`config.mk`:
```
export PLATFORM = ihp-sg13g2
export DESIGN_NAME = ternary_seq_ctrl
export DESIGN_NICKNAME = d
export VERILOG_FILES = /design/src/rtl/ternary_seq_ctrl.sv
export SDC_FILE = /design/constraint.sdc
export NUM_CORES = 1
export LEC_CHECK = 0
export BUFFER_PORTS_ARGS = -buffer_cell sg13g2_buf_2
export CORE_ASPECT_RATIO = 0.9
export CORE_UTILIZATION = 52
export CTS_CLUSTER_SIZE = 5
export DETAILED_ROUTE_END_ITERATION = 10
export GPL_ROUTABILITY_DRIVEN = 0
export HOLD_SLACK_MARGIN = 0.02
export PLACE_DENSITY = 0.77
export SETUP_SLACK_MARGIN = 0.3
export SLEW_MARGIN = 10
export SYNTH_ARGS = -nofsm -noshare
export SYNTH_HDL_FRONTEND = slang
export SYNTH_SLANG_ARGS = --single-unit
```
`constraint.sdc`:
```
create_clock -name clk -period 2 [get_ports clk]
set_clock_uncertainty 0.1 [all_clocks]
set_input_delay 0.2 -clock clk [delete_from_list [all_inputs] [get_ports clk]]
set_output_delay 0.2 -clock clk [all_outputs]
set_load 0.1 [all_outputs]
```
`src/rtl/ternary_seq_ctrl.sv`:
```
// ternary_seq_ctrl: start/abort-controlled sequencer for the ternary
// matrix-vector datapath. Paces weight loading into the weight bank, then
// streams bit-serial input vectors into the multiplier under valid/ready
// flow control, flagging each completed vector and the end of a job.
//
// Ports:
//   clk, rst_n        clock, asynchronous active-low reset
//   start, abort      job start (IDLE only) / return to IDLE (highest priority)
//   cfg_out_len       active output rows, latched on accepted start
//   cfg_vec_count     vectors per job, 0 = run until abort
//   in_valid          input beat present
//   in_ready          beat accepted (LOAD and MULT)
//   load_en, load_beat  weight-bank write strobe and beat index
//   mult_en, mult_clr, bit_sel  multiplier strobe, accumulator clear, bit index
//   out_valid, done   vector complete / job complete pulses
//   busy, err         not idle / illegal-config start pulse
module ternary_seq_ctrl #(
    parameter int unsigned MAX_OUT_LEN  = 7,
    parameter int unsigned BIT_WIDTH    = 8,
    parameter int unsigned WEIGHT_WIDTH = 2
) (
    input  logic       clk,
    input  logic       rst_n,
    input  logic       start,
    input  logic       abort,
    input  logic [2:0] cfg_out_len,
    input  logic [7:0] cfg_vec_count,
    input  logic       in_valid,
    output logic       in_ready,
    output logic       load_en,
    output logic [3:0] load_beat,
    output logic       mult_en,
    output logic       mult_clr,
    output logic [2:0] bit_sel,
    output logic       out_valid,
    output logic       done,
    output logic       busy,
    output logic       err
);

    localparam int unsigned OL_W = 3;
    localparam int unsigned VC_W = 8;
    localparam int unsigned LB_W = 4;
    localparam int unsigned BS_W = 3;

    typedef enum logic [1:0] {
        IDLE = 2'd0,
        LOAD = 2'd1,
        MULT = 2'd2
    } state_t;

    state_t          state;
    state_t          state_n;
    logic [LB_W-1:0] load_beat_n;
    logic [LB_W-1:0] load_last;
    logic [BS_W-1:0] bit_sel_n;
    logic [VC_W-1:0] vec_cnt;
    logic [VC_W-1:0] vec_cnt_n;
    logic [VC_W-1:0] vec_cnt_inc;
    logic [VC_W-1:0] vec_count_q;
    logic [VC_W-1:0] vec_count_n;
    logic [OL_W-1:0] out_len_q;
    logic [OL_W-1:0] out_len_n;
    logic            cfg_bad;
    logic            out_valid_n;
    logic            done_n;
    logic            err_n;
    logic            busy_n;

    // Datapath strobes follow the bus directly so a beat is consumed in the cycle it is offered.
    assign load_en  = in_valid && (state == LOAD);
    assign mult_en  = in_valid && (state == MULT);
    assign mult_clr = mult_en && (bit_sel == '0);

    // Index of the last weight beat for the latched row count.
    assign load_last   = LB_W'(WEIGHT_WIDTH) * LB_W'(out_len_q) - LB_W'(1);
    assign cfg_bad     = (cfg_out_len == '0) || (32'(cfg_out_len) > MAX_OUT_LEN);
    assign vec_cnt_inc = vec_cnt + VC_W'(1);

    // State and registered outputs.
    always_ff @(posedge clk or negedge rst_n) begin
        if (!rst_n) begin
            state       <= IDLE;
            load_beat   <= '0;
            bit_sel     <= '0;
            vec_cnt     <= '0;
            vec_count_q <= '0;
            out_len_q   <= '0;
            out_valid   <= 1'b0;
            done        <= 1'b0;
            err         <= 1'b0;
            busy        <= 1'b0;
            in_ready    <= 1'b0;
        end else begin
            state       <= state_n;
            load_beat   <= load_beat_n;
            bit_sel     <= bit_sel_n;
            vec_cnt     <= vec_cnt_n;
            vec_count_q <= vec_count_n;
            out_len_q   <= out_len_n;
            out_valid   <= out_valid_n;
            done        <= done_n;
            err         <= err_n;
            busy        <= busy_n;
            in_ready    <= busy_n;
        end
    end

    // Next-state and counter logic; abort overrides every other event.
    always_comb begin
        state_n     = state;
        load_beat_n = load_beat;
        bit_sel_n   = bit_sel;
        vec_cnt_n   = vec_cnt;
        vec_count_n = vec_count_q;
        out_len_n   = out_len_q;
        out_valid_n = 1'b0;
        done_n      = 1'b0;
        err_n       = 1'b0;

        if (abort) begin
            state_n     = IDLE;
            load_beat_n = '0;
            bit_sel_n   = '0;
            vec_cnt_n   = '0;
        end else begin
            case (state)
                IDLE: begin
                    if (start) begin
                        out_len_n   = cfg_out_len;
                        vec_count_n = cfg_vec_count;
                        if (cfg_bad) begin
                            err_n = 1'b1;
                        end else begin
                            state_n     = LOAD;
                            load_beat_n = '0;
                        end
                    end
                end
                LOAD: begin
                    if (load_en) begin
                        if (load_beat == load_last) begin
                            state_n     = MULT;
                            load_beat_n = '0;
                            bit_sel_n   = '0;
                            vec_cnt_n   = '0;
                        end else begin
                            load_beat_n = load_beat + LB_W'(1);
                        end
                    end
                end
                MULT: begin
                    if (mult_en) begin
                        if (bit_sel == BS_W'(BIT_WIDTH - 1)) begin
                            bit_sel_n   = '0;
                            vec_cnt_n   = vec_cnt_inc;
                            out_valid_n = 1'b1;
                            // Zero vector count means continuous mode: counter wraps silently.
                            if ((vec_count_q != '0) && (vec_cnt_inc == vec_count_q)) begin
                                done_n    = 1'b1;
                                state_n   = IDLE;
                                vec_cnt_n = '0;
                            end
                        end else begin
                            bit_sel_n = bit_sel + BS_W'(1);
                        end
                    end
                end
                default: begin
                    state_n = IDLE;
                end
            endcase
        end

        busy_n = (state_n != IDLE);
    end

endmodule

```
# Word-level counts from Yosys, hierarchy flattened
# Cells that the tools add are included.
# word_totals
regBits	32
latchBits	0
mem_bits_rw	0
rom_bits	0
inputBits	16
elab_cells	82
n_memories	0
# op_classes
add_sub_neg	4
n_mul	0
div_mod_pow	0
n_lt_le_gt_ge	0
n_eq_ne	11
n_shift	0
mux	41
bitwise_logic	1
n_reduce_logical	15
# op_table
op	count
8-bit 2-to-1 mux	6
4-bit 2-to-1 mux	5
2-bit 2-to-1 mux	8
8-bit case mux with 2 select lines	1
3-bit 2-to-1 mux	5
1-bit 2-to-1 mux	13
3-bit inequality test (second input constant)	4
8-bit by 1-bit adder with 8-bit output (second input constant)	1
8-bit equality test	1
4-bit case mux with 2 select lines	1
4-bit AND reduction	2
8-bit nonzero test	1
3-bit logical NOT	2
3-bit by 2-bit inequality test with 1-bit output (second input constant)	2
2-bit case mux with 3 select lines	1
3-bit case mux with 2 select lines	1
3-bit nonzero test	2
5-bit AND reduction	1
4-bit by 1-bit adder with 4-bit output (second input constant)	1
4-bit equality test	1
1-bit logical AND	4
4-bit by 1-bit subtractor with 4-bit output (second input constant)	1
3-bit by 1-bit adder with 3-bit output (second input constant)	1
3-bit equality test (second input constant)	1
6 further kinds	6

# Logic depth before layout (Yosys ltp)
# Gate-level depths: netlist of the first run.
# logic_depth
ltp_word	9
mapped_depth	8
depth_no_buf	6

# Worst setup path before layout of the first run
# OpenSTA, ideal clock, no wires.
# synth_path
path_type	reg-to-reg
startpoint	register load_beat[2]
endpoint	register vec_cnt[0]
setup_time_ns	0.129
t_arrival_ns	1.493
required_ns	1.771
path_slack_ns	0.278
stages_incl_launch_ff	9
synth_period_minus_slack_ns	1.722
path_cell_list	dfrbpq_1 -> nor2b_1 -> a22oi_1 -> a221oi_1 -> buf_1 -> a21o_1 -> buf_1 -> nand4_1 -> o21ai_1
# synth_between
elab_chain_cells	3
# synth_rtl
element	line_no	source
start, declared	31	output logic [3:0] load_beat,
start signal, assigned	96	load_beat <= load_beat_n;
4-bit equality test	142	if (load_beat == load_last) begin
3-bit by 2-bit inequality test with 1-bit output (no source line)	n/a	
5-bit AND reduction (no source line)	n/a	
end signal, assigned	98	vec_cnt <= vec_cnt_n;
end, declared	57	logic [VC_W-1:0] vec_cnt;
# No other way between the ends.
# A chain may end at the register's enable or synchronous reset.

# Final worst setup path of the first run
# layout_path
startpoint	register vec_cnt[2]
endpoint	register vec_cnt[4]
# layout_between
elab_chain_cells	8
# layout_rtl
element	line_no	source
8-bit by 1-bit adder with 8-bit output (*)	78	assign vec_cnt_inc = vec_cnt + VC_W'(1);
8-bit equality test	159	if ((vec_count_q != '0) && (vec_cnt_inc == vec_count_q)) begin
1-bit logical AND	159	
8-bit 2-to-1 mux (*)	159	
8-bit 2-to-1 mux (*)	154	if (bit_sel == BS_W'(BIT_WIDTH - 1)) begin
8-bit 2-to-1 mux (*)	153	if (mult_en) begin
8-bit case mux with 2 select lines (*)	127	case (state)
8-bit 2-to-1 mux (*)	121	if (abort) begin
# Every way passes the cells marked *; elsewhere a longest branch is shown, timed or not. The select of a mux whose other input is x is not followed.

==> results of run 1 <==
cells by family (layout without fill, tap and decap cells):
logic type             after synthesis  after routing
AND/OR/NAND/NOR                    109            109
flip-flops                          32             32
AO/OA/AOI/OAI                       30             30
buffers and inverters               17             70
multiplexers                        13             13
XOR/XNOR                             6              6
final timing paths:
check                                         startpoint                         end  slack (ps)  depth (start not counted)
min in group asynchronous                          rst_n      vec_cnt[2]$_DFFE_PN0P_         100                          1
worst min register to register  load_beat[3]$_DFFE_PN0P_    load_beat[3]$_DFFE_PN0P_         220                          2
worst min-delay path                    cfg_vec_count[3]  vec_count_q[3]$_DFFE_PN0P_          50                          3
worst max register to register    vec_cnt[2]$_DFFE_PN0P_      vec_cnt[4]$_DFFE_PN0P_         410                          7
max in group asynchronous                          rst_n    load_beat[1]$_DFFE_PN0P_        1190                          3
worst max-delay path              vec_cnt[2]$_DFFE_PN0P_      vec_cnt[4]$_DFFE_PN0P_         410                          7
layout by cell type (no fill, tap or decap):
cell type / netlist / layout
sg13g2_and2_1: 10 / 10
sg13g2_a21oi_1: 8 / 7
sg13g2_buf_4: 1 / 9
sg13g2_nor2b_1: 9 / 9
sg13g2_a221oi_1: 4 / 4
sg13g2_nand3b_1: 2 / 2
sg13g2_xnor2_1: 3 / 3
sg13g2_dfrbpq_2: 0 / 2
sg13g2_or4_1: 2 / 2
sg13g2_and4_1: 2 / 1
sg13g2_mux2_1: 13 / 13
sg13g2_nand2b_1: 6 / 6
sg13g2_o21ai_1: 11 / 11
sg13g2_nor4_2: 0 / 1
sg13g2_nand3_1: 11 / 11
sg13g2_nor2_1: 18 / 18
sg13g2_or2_1: 1 / 1
sg13g2_nand2_1: 19 / 19
sg13g2_nor3_1: 8 / 8
sg13g2_a21oi_2: 0 / 1
sg13g2_buf_2: 0 / 30
sg13g2_inv_1: 8 / 8
sg13g2_nand4_1: 13 / 13
sg13g2_dfrbpq_1: 32 / 30
sg13g2_or3_1: 2 / 2
sg13g2_a21o_1: 5 / 5
sg13g2_buf_1: 7 / 23
sg13g2_xor2_1: 3 / 3
sg13g2_nor4_1: 5 / 4
sg13g2_and4_2: 0 / 1
sg13g2_a22oi_1: 2 / 2
sg13g2_and3_1: 1 / 1
metal layers:
| layer | up-vias | GRT usage (%) |
|---|---|---|
| Metal1 | 867 | - |
| Metal2 | 708 | 15.5 |
| Metal3 | 16 | 11.1 |
| Metal4 | 0 | 0 |
| Metal5 | - | 0 |
where the power goes:
group          switching (W)  internal [W]
clock               0.000157      0.000204
combinational       0.000107     0.0000860
sequential         0.0000400      0.000934
state kept, by name, indices dropped and copies added (netlist names):
name and count:
vec_cnt 8, load_beat 4, state 2, busy 1, done 1, vec_count_q 8
err 1, out_len_q 3, bit_sel 3, out_valid 1
final cells by class:
type                       instances  area share, %
multi-input combinational        158           43.0
sequential                        32           41.0
timing repair buffer              46           10.1
clock buffer                      16           4.73
inverter                           8           1.14
worst min-delay path: stages:
cell and delay (ps):
sg13g2_buf_2 60, sg13g2_nand2_1 30, sg13g2_o21ai_1 40
through the flow:
step | hold WS (ps) | std cells
after floorplan | 188 | 207
after global placement | 207 | 241
after detailed placement | 215 | 241
after CTS | 34.6 | 257
after global routing | 44.6 | 260
final | 49.0 | 260
repair_timing:
item                                    4_1_cts  5_1_grt
endpoints found under the hold margin         0        0
gates resized for setup                       0        3
endpoints found under the setup margin        0        7
setup buffers                                 0        3
==> reports/results.env, run 1 <==
POST_SYNTH_AND_OR_NAND_NOR_AREA_FRACTION_PCT=29.8
CP_CELL_SEQUENCE='and4_2, nand3_1, mux2_1, or4_1, buf_1, nand4_1, nand3_1'
CTS.ROOT.BUFFER_CELL='sg13g2_buf_4'
PATH_DELAY_FAMILY='simple AND/OR/NAND/NOR gates'
ROUTED_WIRELENGTH_UM=5820
DIE_W_UM=119
POSTPLACECELLAREA_UM2=3610
POSTLAYOUTCOREUTIL_PCT=63.6
PRECTSSETUPSLACK_PS=350
MAX-SLEW-MARGIN-REL_PCT=90.2
FIRST_PASS_ITERS=4
POST-ROUTE-PERIOD-UTIL_PCT=79.3
TAPCELLCOUNT=0
WORST-ENDPOINT-REQUIRED_PS=2000
VIAS_PER_CELL=6.12
WORSTMARGINPINSLEW_PS=246
DRC=0
POST-ROUTE-MIN-PERIOD_PS=1590
POST_ROUTE_CELLS_DRIVE_ABOVE_1_SHARE_PCT=16.9
VIA_COUNT_OF_THE_FIRST_GLOBAL_ROUTING_PASS=1662
FANOUT_VIOLATIONS=0
ANTENNA_FOUND_INITIAL=0
FIN_NETS=271
SYNTH_COMMONEST_CELLS='sg13g2_dfrbpq_1, sg13g2_nand2_1, sg13g2_nor2_1'
IR_DROP_mV=1.78
WORSTPATHBUFFERINVERTERCOUNT=1
YOSYS.CELL_TYPES.COUNT=28
SYNTH_COMB_AREA_LEADER='simple AND/OR/NAND/NOR gates'
METAL4_WIRELENGTH_UM=69
H-TREE-DEPTH=3
CPMAXSTAGEDELAYCELL='sg13g2_dfrbpq_1'
FINAL_HOLD_VIOS=0
CRITICAL_PATH_PEAK_FANOUT=7
POWER.TOTAL_W=0.00153
FINAL_AREA_UM2=3840
CTS_TREE='built'
CELL_TYPES_OCCUPYING_THE_MOST_AREA_AFTER_SYNTHESIS='sg13g2_dfrbpq_1, sg13g2_mux2_1, sg13g2_nand4_1'
HOLD_PATH.CLASS='in -> reg'
ANT_NETS=0
ROUTED_WIRE_LENGTH_PER_INSTANCE_UM=22.4
CRITPATHARRIVALTIME_PS=1580
N_FILL_CELL=323
FIN_SETUP_TNS_PS=0
YOSYS_TOP_CELL_AREA_SHARE_PCT=47.0
POWERDENSITY_nW_PER_UM2=398
CLK_PIN_SLEW_PS=40
POSTSYNTH.TOPFLOPCELL='sg13g2_dfrbpq_1'
SYNTH_COMPOUND_GATE_AREA_SHARE_PCT=9.47
FINAL-SETUP-VIOL-COUNT=0
TOTAL_NUMBER_OF_VIAS=1591
NETLIST.TOP_CELL.BY_AREA='sg13g2_dfrbpq_1'
CTS_INSERTED_BUFFERS=9
IO_PINS=31
SYN2LAYOUT_AREA_GROWTH_PCT=15.1
KIND_OF_END_POINT_OF_THE_CRITICAL_PATH='register'
CLOCK_SINKS=32
NETLIST_INSTANCES=207
GRT_START_MAX_NET_PINS=9
MAXCAPVIOLCOUNT=0
ROUTE.TOP_LAYER_USED='Metal4'
YS.WARNINGS.COUNT=1
PLACEMENT_ROW_COUNT=19
CLKLATENCYLATEPIN_PS=220
YS_FF_LATCH=32
FINALMAXSLEWVIOLATIONS=0
DRT_ITER0_DRC=90
DETAILROUTE.WIRELENGTH.METAL3_UM=2720
ROUTE.LAYER.METAL2.WL_UM=3030
MAPPEDNETLISTNETS=223
SYNTH_MOST_COMMON_CELL='sg13g2_dfrbpq_1'
START_UTIL_PCT=55.2
CTS-HOLD-FIX-BUFFERS=0
WIRE_LENGTH_OF_THE_FIRST_GLOBAL_ROUTING_PASS_UM=9590
MULTI_INPUT_COMBINATIONAL_CELL_AREA_UM2=1650
STATUS='completed'
SYNTHESIZED_AREA_FRACTION_OCCUPIED_BY_XOR_AND_XNOR_CELLS_PCT=2.61
PORT_BUFFERS=30
MAX_FREQ_MHz=631
SYNTHESIS.AREA_UM2=3330
NUM_ANTENNA_CELLS=0
POST_SYNTH_MUX_AREA_SHARE_PCT=7.08
DESIGN.CORE.AREA_UM2=6030
CP-START-KIND='register'
SYNTH.AVG_CELL_AREA_UM2=16.1
CLOCKBUFFERDEPTH=2
POWER.STATIC_LEAKAGE_nW=153
UNREPAIRED_SETUP_ENDPOINTS_AFTER_GLOBAL_ROUTING='no'
GRT_REMAINING_OVERFLOW=0
REGAREA_UM2=1570
CHIPHEIGHT_UM=111
CRIT_TOP_CELL='sg13g2_nand3_1'
SETUP_SLACK_PS=414
CPPEAKSTAGEDELAY_PS=250
DP.FINAL_HPWL_UM=4300
DIE_AREA_UM2=13200
SEQUENTIAL_CELL_AREA_FRACTION_IN_THE_YOSYS_REPORT_PCT=47.0
GLOBALROUTETOTALUTIL_PCT=6.53
WORST-SETUP-PATH-TYPE='reg -> reg'
Power figures use the tool's default switching activity.
==> run 2, diff against run 1 <==
==> constraint.sdc (replaced) <==
create_clock -name clk -period 1.6 [get_ports clk]
set_clock_uncertainty 0.1 [all_clocks]
set_input_delay 0.16 -clock clk [delete_from_list [all_inputs] [get_ports clk]]
set_output_delay 0.16 -clock clk [all_outputs]
set_load 0.1 [all_outputs]
==> run 2 against run 1 <==
Compared with the run above: first-iteration DRC count increased by 54%; highest routed layer unchanged; critical path depth increased by 4; setup slack got worse by 250 ps; sequential cell count unchanged; sequential power increased by 25%; largest power group unchanged; power increased by 26%; combinational power increased by 35%; register-to-register slack got worse by 250 ps; cell area increased by 7.7%; clock power increased by 24%.
==> reports/results.env, run 2 (synthesis results as in run 1) <==
HOLD-WORST-SLACK_PS=40.4  # -8.57 ps
N_FILL_CELL=292  # -9.6%
CRITICAL_PATH_PEAK_FANOUT=7  # unchanged
POSTPLACECELLAREA_UM2=3660  # +1.3%
MAX-SLEW-MARGIN-REL_PCT=89.3  # -0.85 points
MAXCAPVIOLCOUNT=0  # unchanged
SWITCHING_SHARE_PCT=19.8  # -0.044 points
POST-ROUTE-PERIOD-UTIL_PCT=90.0  # +11 points
FINALMAXSLEWVIOLATIONS=0  # unchanged
FIN_SETUP_TNS_PS=0  # unchanged
DP.FINAL_HPWL_UM=4440  # +3.2%
CP_CELL_SEQUENCE='and4_2, nand3_1, buf_1, buf_1, buf_1, buf_1, buf_1, buf_2, nor2_2, nand4_1, nand3_1'
TOTAL_NUMBER_OF_VIAS=1749  # +9.9%
ROUTE.LAYER.METAL2.WL_UM=3280  # +8.2%
COMB_POWER_SHARE_PCT=13.6  # +1.0 points
NUM_ANTENNA_CELLS=0  # unchanged
R2R_START='vec_cnt[2]$_DFFE_PN0P_'
CTS_INSERTED_BUFFERS=9  # unchanged
POST_ROUTE_CELLS_DRIVE_ABOVE_1_SHARE_PCT=23.3  # +6.4 points
SHARE_OF_POWER_BURNED_IN_THE_CLOCK_NETWORK_PCT=23.2  # -0.4 points
POWER_FRAC_SEQ_PCT=63.2  # -0.6 points
IO_PINS=31  # unchanged
LAYOUT_COMMON_CELLS='sg13g2_buf_2, sg13g2_buf_1, sg13g2_dfrbpq_1'
ROUTED_WIRELENGTH_UM=6340  # +8.9%
CRIT_TOP_CELL='sg13g2_buf_1'
FINAL-SETUP-VIOL-COUNT=0  # unchanged
SYN2LAYOUT_AREA_GROWTH_PCT=23.9
TAPCELLCOUNT=0  # unchanged
CLKLATENCYLATEPIN_PS=220  # about the same
HOLD_PATH.CLASS='in -> reg'
DETAILROUTE.WIRELENGTH.METAL3_UM=2740  # +0.70%
PLACEMENT_ROW_COUNT=19  # unchanged
ROUTED_WIRE_LENGTH_PER_INSTANCE_UM=22.1  # -1.3%
PORT_BUFFERS=30  # unchanged
WORSTMARGINPINSLEW_PS=267  # +21.4 ps
GRT_USE_METAL3_PCT=11.0  # -0.14 points
ANT_NETS=0  # unchanged
DRC=0  # unchanged
WORST-ENDPOINT-REQUIRED_PS=1600  # -400 ps
H-TREE-DEPTH=3  # unchanged
TIMING.REG2REG.WORST_PATH_DEPTH=11  # +4
CRIT_END='vec_cnt[6]$_DFFE_PN0P_'
FIRST_PASS_ITERS=4  # unchanged
MOSTFREQUENTLAYOUTCELL='sg13g2_buf_2'
CTS_TREE='built'
CLOCK_SINKS=32  # unchanged
DIE_W_UM=119  # unchanged
METAL4_WIRELENGTH_UM=320  # +360%
START_UTIL_PCT=55.2  # unchanged
FINAL_AREA_UM2=4130  # +7.7%
WIRE_LENGTH_OF_THE_FIRST_GLOBAL_ROUTING_PASS_UM=10200  # +6.5%
FINAL_HOLD_VIOS=0  # unchanged
POST-ROUTE-MIN-PERIOD_PS=1440  # -146 ps
CP-START-KIND='register'
POSTLAYOUTCOREUTIL_PCT=68.5  # +4.9 points
POWERDENSITY_nW_PER_UM2=467  # +17%
WORST-SETUP-PATH-TYPE='reg -> reg'
VIAS_PER_CELL=6.09  # -0.41%
DRT_ITER0_DRC=139  # +54%
CRIT_PATH_START='vec_cnt[2]$_DFFE_PN0P_'
TOP_FLOP_REGS='vec_cnt x8, vec_count_q x8, load_beat x4'
ANTENNA_FOUND_INITIAL=0  # unchanged
POWER_REPORT.INTERNAL_TOTAL_W=0.00154  # +26%
METAL2_USAGE_PCT=16.9  # +1.4 points
POWER.STATIC_LEAKAGE_nW=144  # -5.9%
GLOBALROUTE.BUSIESTLAYER='Metal2'
FANOUT_VIOLATIONS=0  # unchanged
POWER.NET_SWITCHING_W=0.000382  # +26%
MAX_FREQ_MHz=695  # +10%
DIE_AREA_UM2=13200  # unchanged
CTS.ROOT.BUFFER_CELL='sg13g2_buf_4'
CPPEAKSTAGEDELAY_PS=220  # -30 ps
CPMAXSTAGEDELAYCELL='sg13g2_dfrbpq_2'
DESIGN.CORE.AREA_UM2=6030  # unchanged
FIN_NETS=298  # +10%
GRT_REMAINING_OVERFLOW=0  # unchanged
CRITPATHARRIVALTIME_PS=1440  # -140 ps
CLK_PIN_SLEW_PS=40  # about the same
GLOBALROUTETOTALUTIL_PCT=6.88  # +0.35 points
GRT_START_MAX_NET_PINS=9  # unchanged
KIND_OF_END_POINT_OF_THE_CRITICAL_PATH='register'
IR_DROP_mV=4.57  # +160%
CHIPHEIGHT_UM=111  # unchanged
CLOCKBUFFERDEPTH=2  # unchanged
UNREPAIRED_SETUP_ENDPOINTS_AFTER_GLOBAL_ROUTING='yes'
VIA_COUNT_OF_THE_FIRST_GLOBAL_ROUTING_PASS=1705  # +2.6%
STATUS='completed'
GRT.METAL4_USAGE_PCT=0.391  # +0.39 points
WORSTREG2REGEND='vec_cnt[6]$_DFFE_PN0P_'
SETUP.REG_TO_REG.WORST_SLACK_PS=160  # -250 ps
## run 2: power groups by stage
stage | registers (W) | logic (W) | clock network, W
6_report | 0.00122 | 0.000261 | 0.000448
5_1_grt | 0.00122 | 0.000282 | 0.000497
4_1_cts | 0.00122 | 0.000246 | 0.000458
3_5_place_dp | 0.00123 | 0.000237 | 0
3_3_place_gp | 0.00123 | 0.000235 | 0
2_1_floorplan | 0.00124 | 0.000161 | 0
## run 2: critical path: cells and delay by family, from the launching register on
kind	cells	cell delay (ps)
flip-flops	1	220
AND/OR/NAND/NOR	5	530
buffers and inverters	6	460
## run 2: through the flow
step           power [W]  setup slack [ps]  cells
6_report         0.00193               161    287
5_1_grt          0.00200              57.0    287
4_1_cts          0.00192               231    274
3_5_place_dp     0.00147              12.8    246
3_3_place_gp     0.00146               136    246
2_1_floorplan    0.00140               191    207
## run 2: worst min-delay path by stage
stage | from | endpoint | slack (ps) | cells past startpoint
floorplan | rst_n | bit_sel[2]$_DFFE_PN0P_ | 160 | 0
global route | cfg_out_len[2] | out_len_q[2]$_DFFE_PN0P_ | 20 | 2
global placement | vec_count_q[3]$_DFFE_PN0P_ | vec_count_q[3]$_DFFE_PN0P_ | 210 | 2
detailed placement | load_beat[3]$_DFFE_PN0P_ | load_beat[3]$_DFFE_PN0P_ | 210 | 2
CTS | cfg_vec_count[7] | vec_count_q[7]$_DFFE_PN0P_ | 20 | 2
finish | cfg_vec_count[6] | vec_count_q[6]$_DFFE_PN0P_ | 40 | 2
## run 2: per-layer routing
layer	part of all wire [%]	vias to the layer above
Metal3	43	53
Metal2	52	775
Metal5	0	-
Metal4	5.0	0
Metal1	-	921
## run 2: final cells by class
class / count / area (um^2) / area share (%)
flip-flops and latches: 32 / 1590 / 38.4
inverters: 8 / 43.5 / 1.05
clock buffers: 16 / 181 / 4.39
repair buffers: 73 / 651 / 15.8
multi-input cells: 158 / 1670 / 40.4
## run 2: repair_timing
action | 4_1_cts | 5_1_grt
setup endpoints to repair | 14 | 17
gates resized for setup | 17 | 3
setup buffers | 11 | 9
hold buffers | 1 | 4
endpoints found under the hold margin | 1 | 4
pin swaps | 17 | 10
==> run 3, diff against run 2 <==
--- a/config.mk
+++ b/config.mk
@@ -13,6 +13,7 @@
 export GPL_ROUTABILITY_DRIVEN = 0
 export HOLD_SLACK_MARGIN = 0.02
 export PLACE_DENSITY = 0.77
+export RECOVER_POWER = 50
 export SETUP_SLACK_MARGIN = 0.3
 export SLEW_MARGIN = 10
 export SYNTH_ARGS = -nofsm -noshare
==> run 3 against run 2 <==
Compared with the run above: sequential share of layout area up 0.14 points; power down 0.14%; largest power group unchanged; routed wire length fell by 0.28%; critical path depth is the same; critical path type unchanged; first-iteration DRC count decreased by 12%; utilization down 0.24 points; clock power barely moved; setup slack improved by 3.2 ps; global-route usage did not move; via count shrank 0.91%.
==> reports/results.env, run 3 (synthesis results as in run 1) <==
TOP_FLOP_REGS='vec_cnt x8, vec_count_q x8, load_beat x4'
VIAS_PER_CELL=6.04  # -0.91%
REGAREA_UM2=1590  # unchanged
FIN_SETUP_TNS_PS=0  # unchanged
CLOCKBUFFERDEPTH=2  # unchanged
IO_PINS=31  # unchanged
MAX_FREQ_MHz=696  # +0.22%
MULTI_INPUT_COMBINATIONAL_CELL_AREA_UM2=1670  # unchanged
WORST-ENDPOINT-REQUIRED_PS=1600  # about the same
CLKLATENCYLATEPIN_PS=210  # about the same
CLOCK_SINKS=32  # unchanged
CRITICAL_PATH_PEAK_FANOUT=7  # unchanged
FINAL-SETUP-VIOL-COUNT=0  # unchanged
N_FILL_CELL=298  # +2.1%
POSTLAYOUTCOREUTIL_PCT=68.2  # -0.24 points
POST-ROUTE-PERIOD-UTIL_PCT=89.8  # -0.20 points
TAPCELLCOUNT=0  # unchanged
FANOUT_VIOLATIONS=0  # unchanged
ROUTED_WIRELENGTH_UM=6320  # -0.28%
FIN_NETS=298  # unchanged
START_UTIL_PCT=55.2  # unchanged
IR_DROP_mV=4.57  # about the same
WORSTMARGINPINSLEW_PS=423  # +156 ps
POST_ROUTE_CELLS_DRIVE_ABOVE_1_SHARE_PCT=20.6  # -2.8 points
CRITPATHARRIVALTIME_PS=1430  # about the same
POWERDENSITY_nW_PER_UM2=468  # +0.21%
SETUP.REG_TO_REG.WORST_SLACK_PS=160  # about the same
DIE_W_UM=119  # unchanged
POST-ROUTE-MIN-PERIOD_PS=1440  # -3.22 ps
TOTAL_NUMBER_OF_VIAS=1733  # -0.91%
ROUTED_WIRE_LENGTH_PER_INSTANCE_UM=22.0  # -0.28%
NUM_ANTENNA_CELLS=0  # unchanged
MAXCAPVIOLCOUNT=0  # unchanged
CTS_INSERTED_BUFFERS=9  # unchanged
FINAL_AREA_UM2=4120  # -0.35%
CPMAXSTAGEDELAYCELL='sg13g2_dfrbpq_2'
CP_CELL_SEQUENCE='and4_2, nand3_1, buf_1, buf_1, buf_1, buf_1, buf_1, buf_2, nor2_2, nand4_1, nand3_1'
GRT_REMAINING_OVERFLOW=0  # unchanged
H-TREE-DEPTH=3  # unchanged
FINALMAXSLEWVIOLATIONS=0  # unchanged
MOSTFREQUENTLAYOUTCELL='sg13g2_buf_1'
DP.FINAL_HPWL_UM=4440  # unchanged
CPPEAKSTAGEDELAY_PS=220  # about the same
FINAL_HOLD_VIOS=0  # unchanged
KIND_OF_END_POINT_OF_THE_CRITICAL_PATH='register'
ANT_NETS=0  # unchanged
FIRST_PASS_ITERS=4  # unchanged
CP-START-KIND='register'
GLOBALROUTETOTALUTIL_PCT=6.88  # unchanged
DRT_ITER0_DRC=122  # -12%
CLK_PIN_SLEW_PS=40  # about the same
DIE_AREA_UM2=13200  # unchanged
POWER.TOTAL_W=0.00192  # -0.14%
UNREPAIRED_SETUP_ENDPOINTS_AFTER_GLOBAL_ROUTING='yes'
POWER.STATIC_LEAKAGE_nW=143  # -0.47%
POSTPLACECELLAREA_UM2=3660  # unchanged
PLACEMENT_ROW_COUNT=19  # unchanged
MAX-SLEW-MARGIN-REL_PCT=83.1  # -6.2 points
CHIPHEIGHT_UM=111  # unchanged
WORST-SETUP-PATH-TYPE='reg -> reg'
CRIT_TOP_CELL='sg13g2_buf_1'
LAYOUT_COMMON_CELLS='sg13g2_buf_1, sg13g2_buf_2, sg13g2_dfrbpq_1'
DESIGN.CORE.AREA_UM2=6030  # unchanged
HOLD_PATH.CLASS='in -> reg'
SYN2LAYOUT_AREA_GROWTH_PCT=23.5
GRT_START_MAX_NET_PINS=9  # unchanged
WIRE_LENGTH_OF_THE_FIRST_GLOBAL_ROUTING_PASS_UM=10200  # unchanged
DRC=0  # unchanged
CTS_TREE='built'
PORT_BUFFERS=30  # unchanged
CTS.ROOT.BUFFER_CELL='sg13g2_buf_4'
ANTENNA_FOUND_INITIAL=0  # unchanged
STATUS='completed'
VIA_COUNT_OF_THE_FIRST_GLOBAL_ROUTING_PASS=1705  # unchanged
run 3: cell type report:
class | instances | area share, %
Timing Repair Buffer | 73 | 15.5
Clock buffer | 16 | 4.41
Multi-Input combinational cell | 158 | 40.5
Sequential cell | 32 | 38.5
Inverter | 8 | 1.06
run 3: per-layer routing:
metal   GRT usage (%)  up-vias  wire length [um]
Metal5              0        -                 0
Metal3           11.0       48              2740
Metal1              -      922                 -
Metal4          0.391        0               349
Metal2           16.9      763              3240
run 3: what timing repair did:
action	4_1_cts	5_1_grt
resized for setup	17	3
setup buffers	11	9
pin swaps	17	10
hold endpoints to repair	1	4
endpoints found under the setup margin	14	17
hold buffers	1	4
run 3: where the power goes:
group          total (W)  internal [W]  switching (W)
Combinational   0.000259      0.000120       0.000140
Sequential       0.00122       0.00117      0.0000488
Clock           0.000447      0.000255       0.000193
run 3: critical path: cells and delay by family (launching register included):
family / cells / cell delay, ps
buffers and inverters: 6 / 460
DFF: 1 / 220
and+or+nand+nor: 5 / 540
run 3: path summary, 6_finish.rpt:
check / start / to / cells past startpoint
max in group asynchronous: rst_n / vec_count_q[3]$_DFFE_PN0P_ / 3
max: vec_cnt[2]$_DFFE_PN0P_ / vec_cnt[6]$_DFFE_PN0P_ / 11
min reg2reg: load_beat[3]$_DFFE_PN0P_ / load_beat[3]$_DFFE_PN0P_ / 2
max reg2reg: vec_cnt[2]$_DFFE_PN0P_ / vec_cnt[6]$_DFFE_PN0P_ / 11
min in group asynchronous: rst_n / bit_sel[2]$_DFFE_PN0P_ / 1
min: cfg_vec_count[6] / vec_count_q[6]$_DFFE_PN0P_ / 2
run 3: metrics by stage:
step / setup WS (ps) / hold WS [ps] / cells
after floorplan: 191 / 156 / 207
after global placement: 136 / 206 / 246
after detailed placement: 12.8 / 214 / 246
after CTS: 231 / 24.7 / 274
after global routing: 57.0 / 23.0 / 287
final: 164 / 42.9 / 287
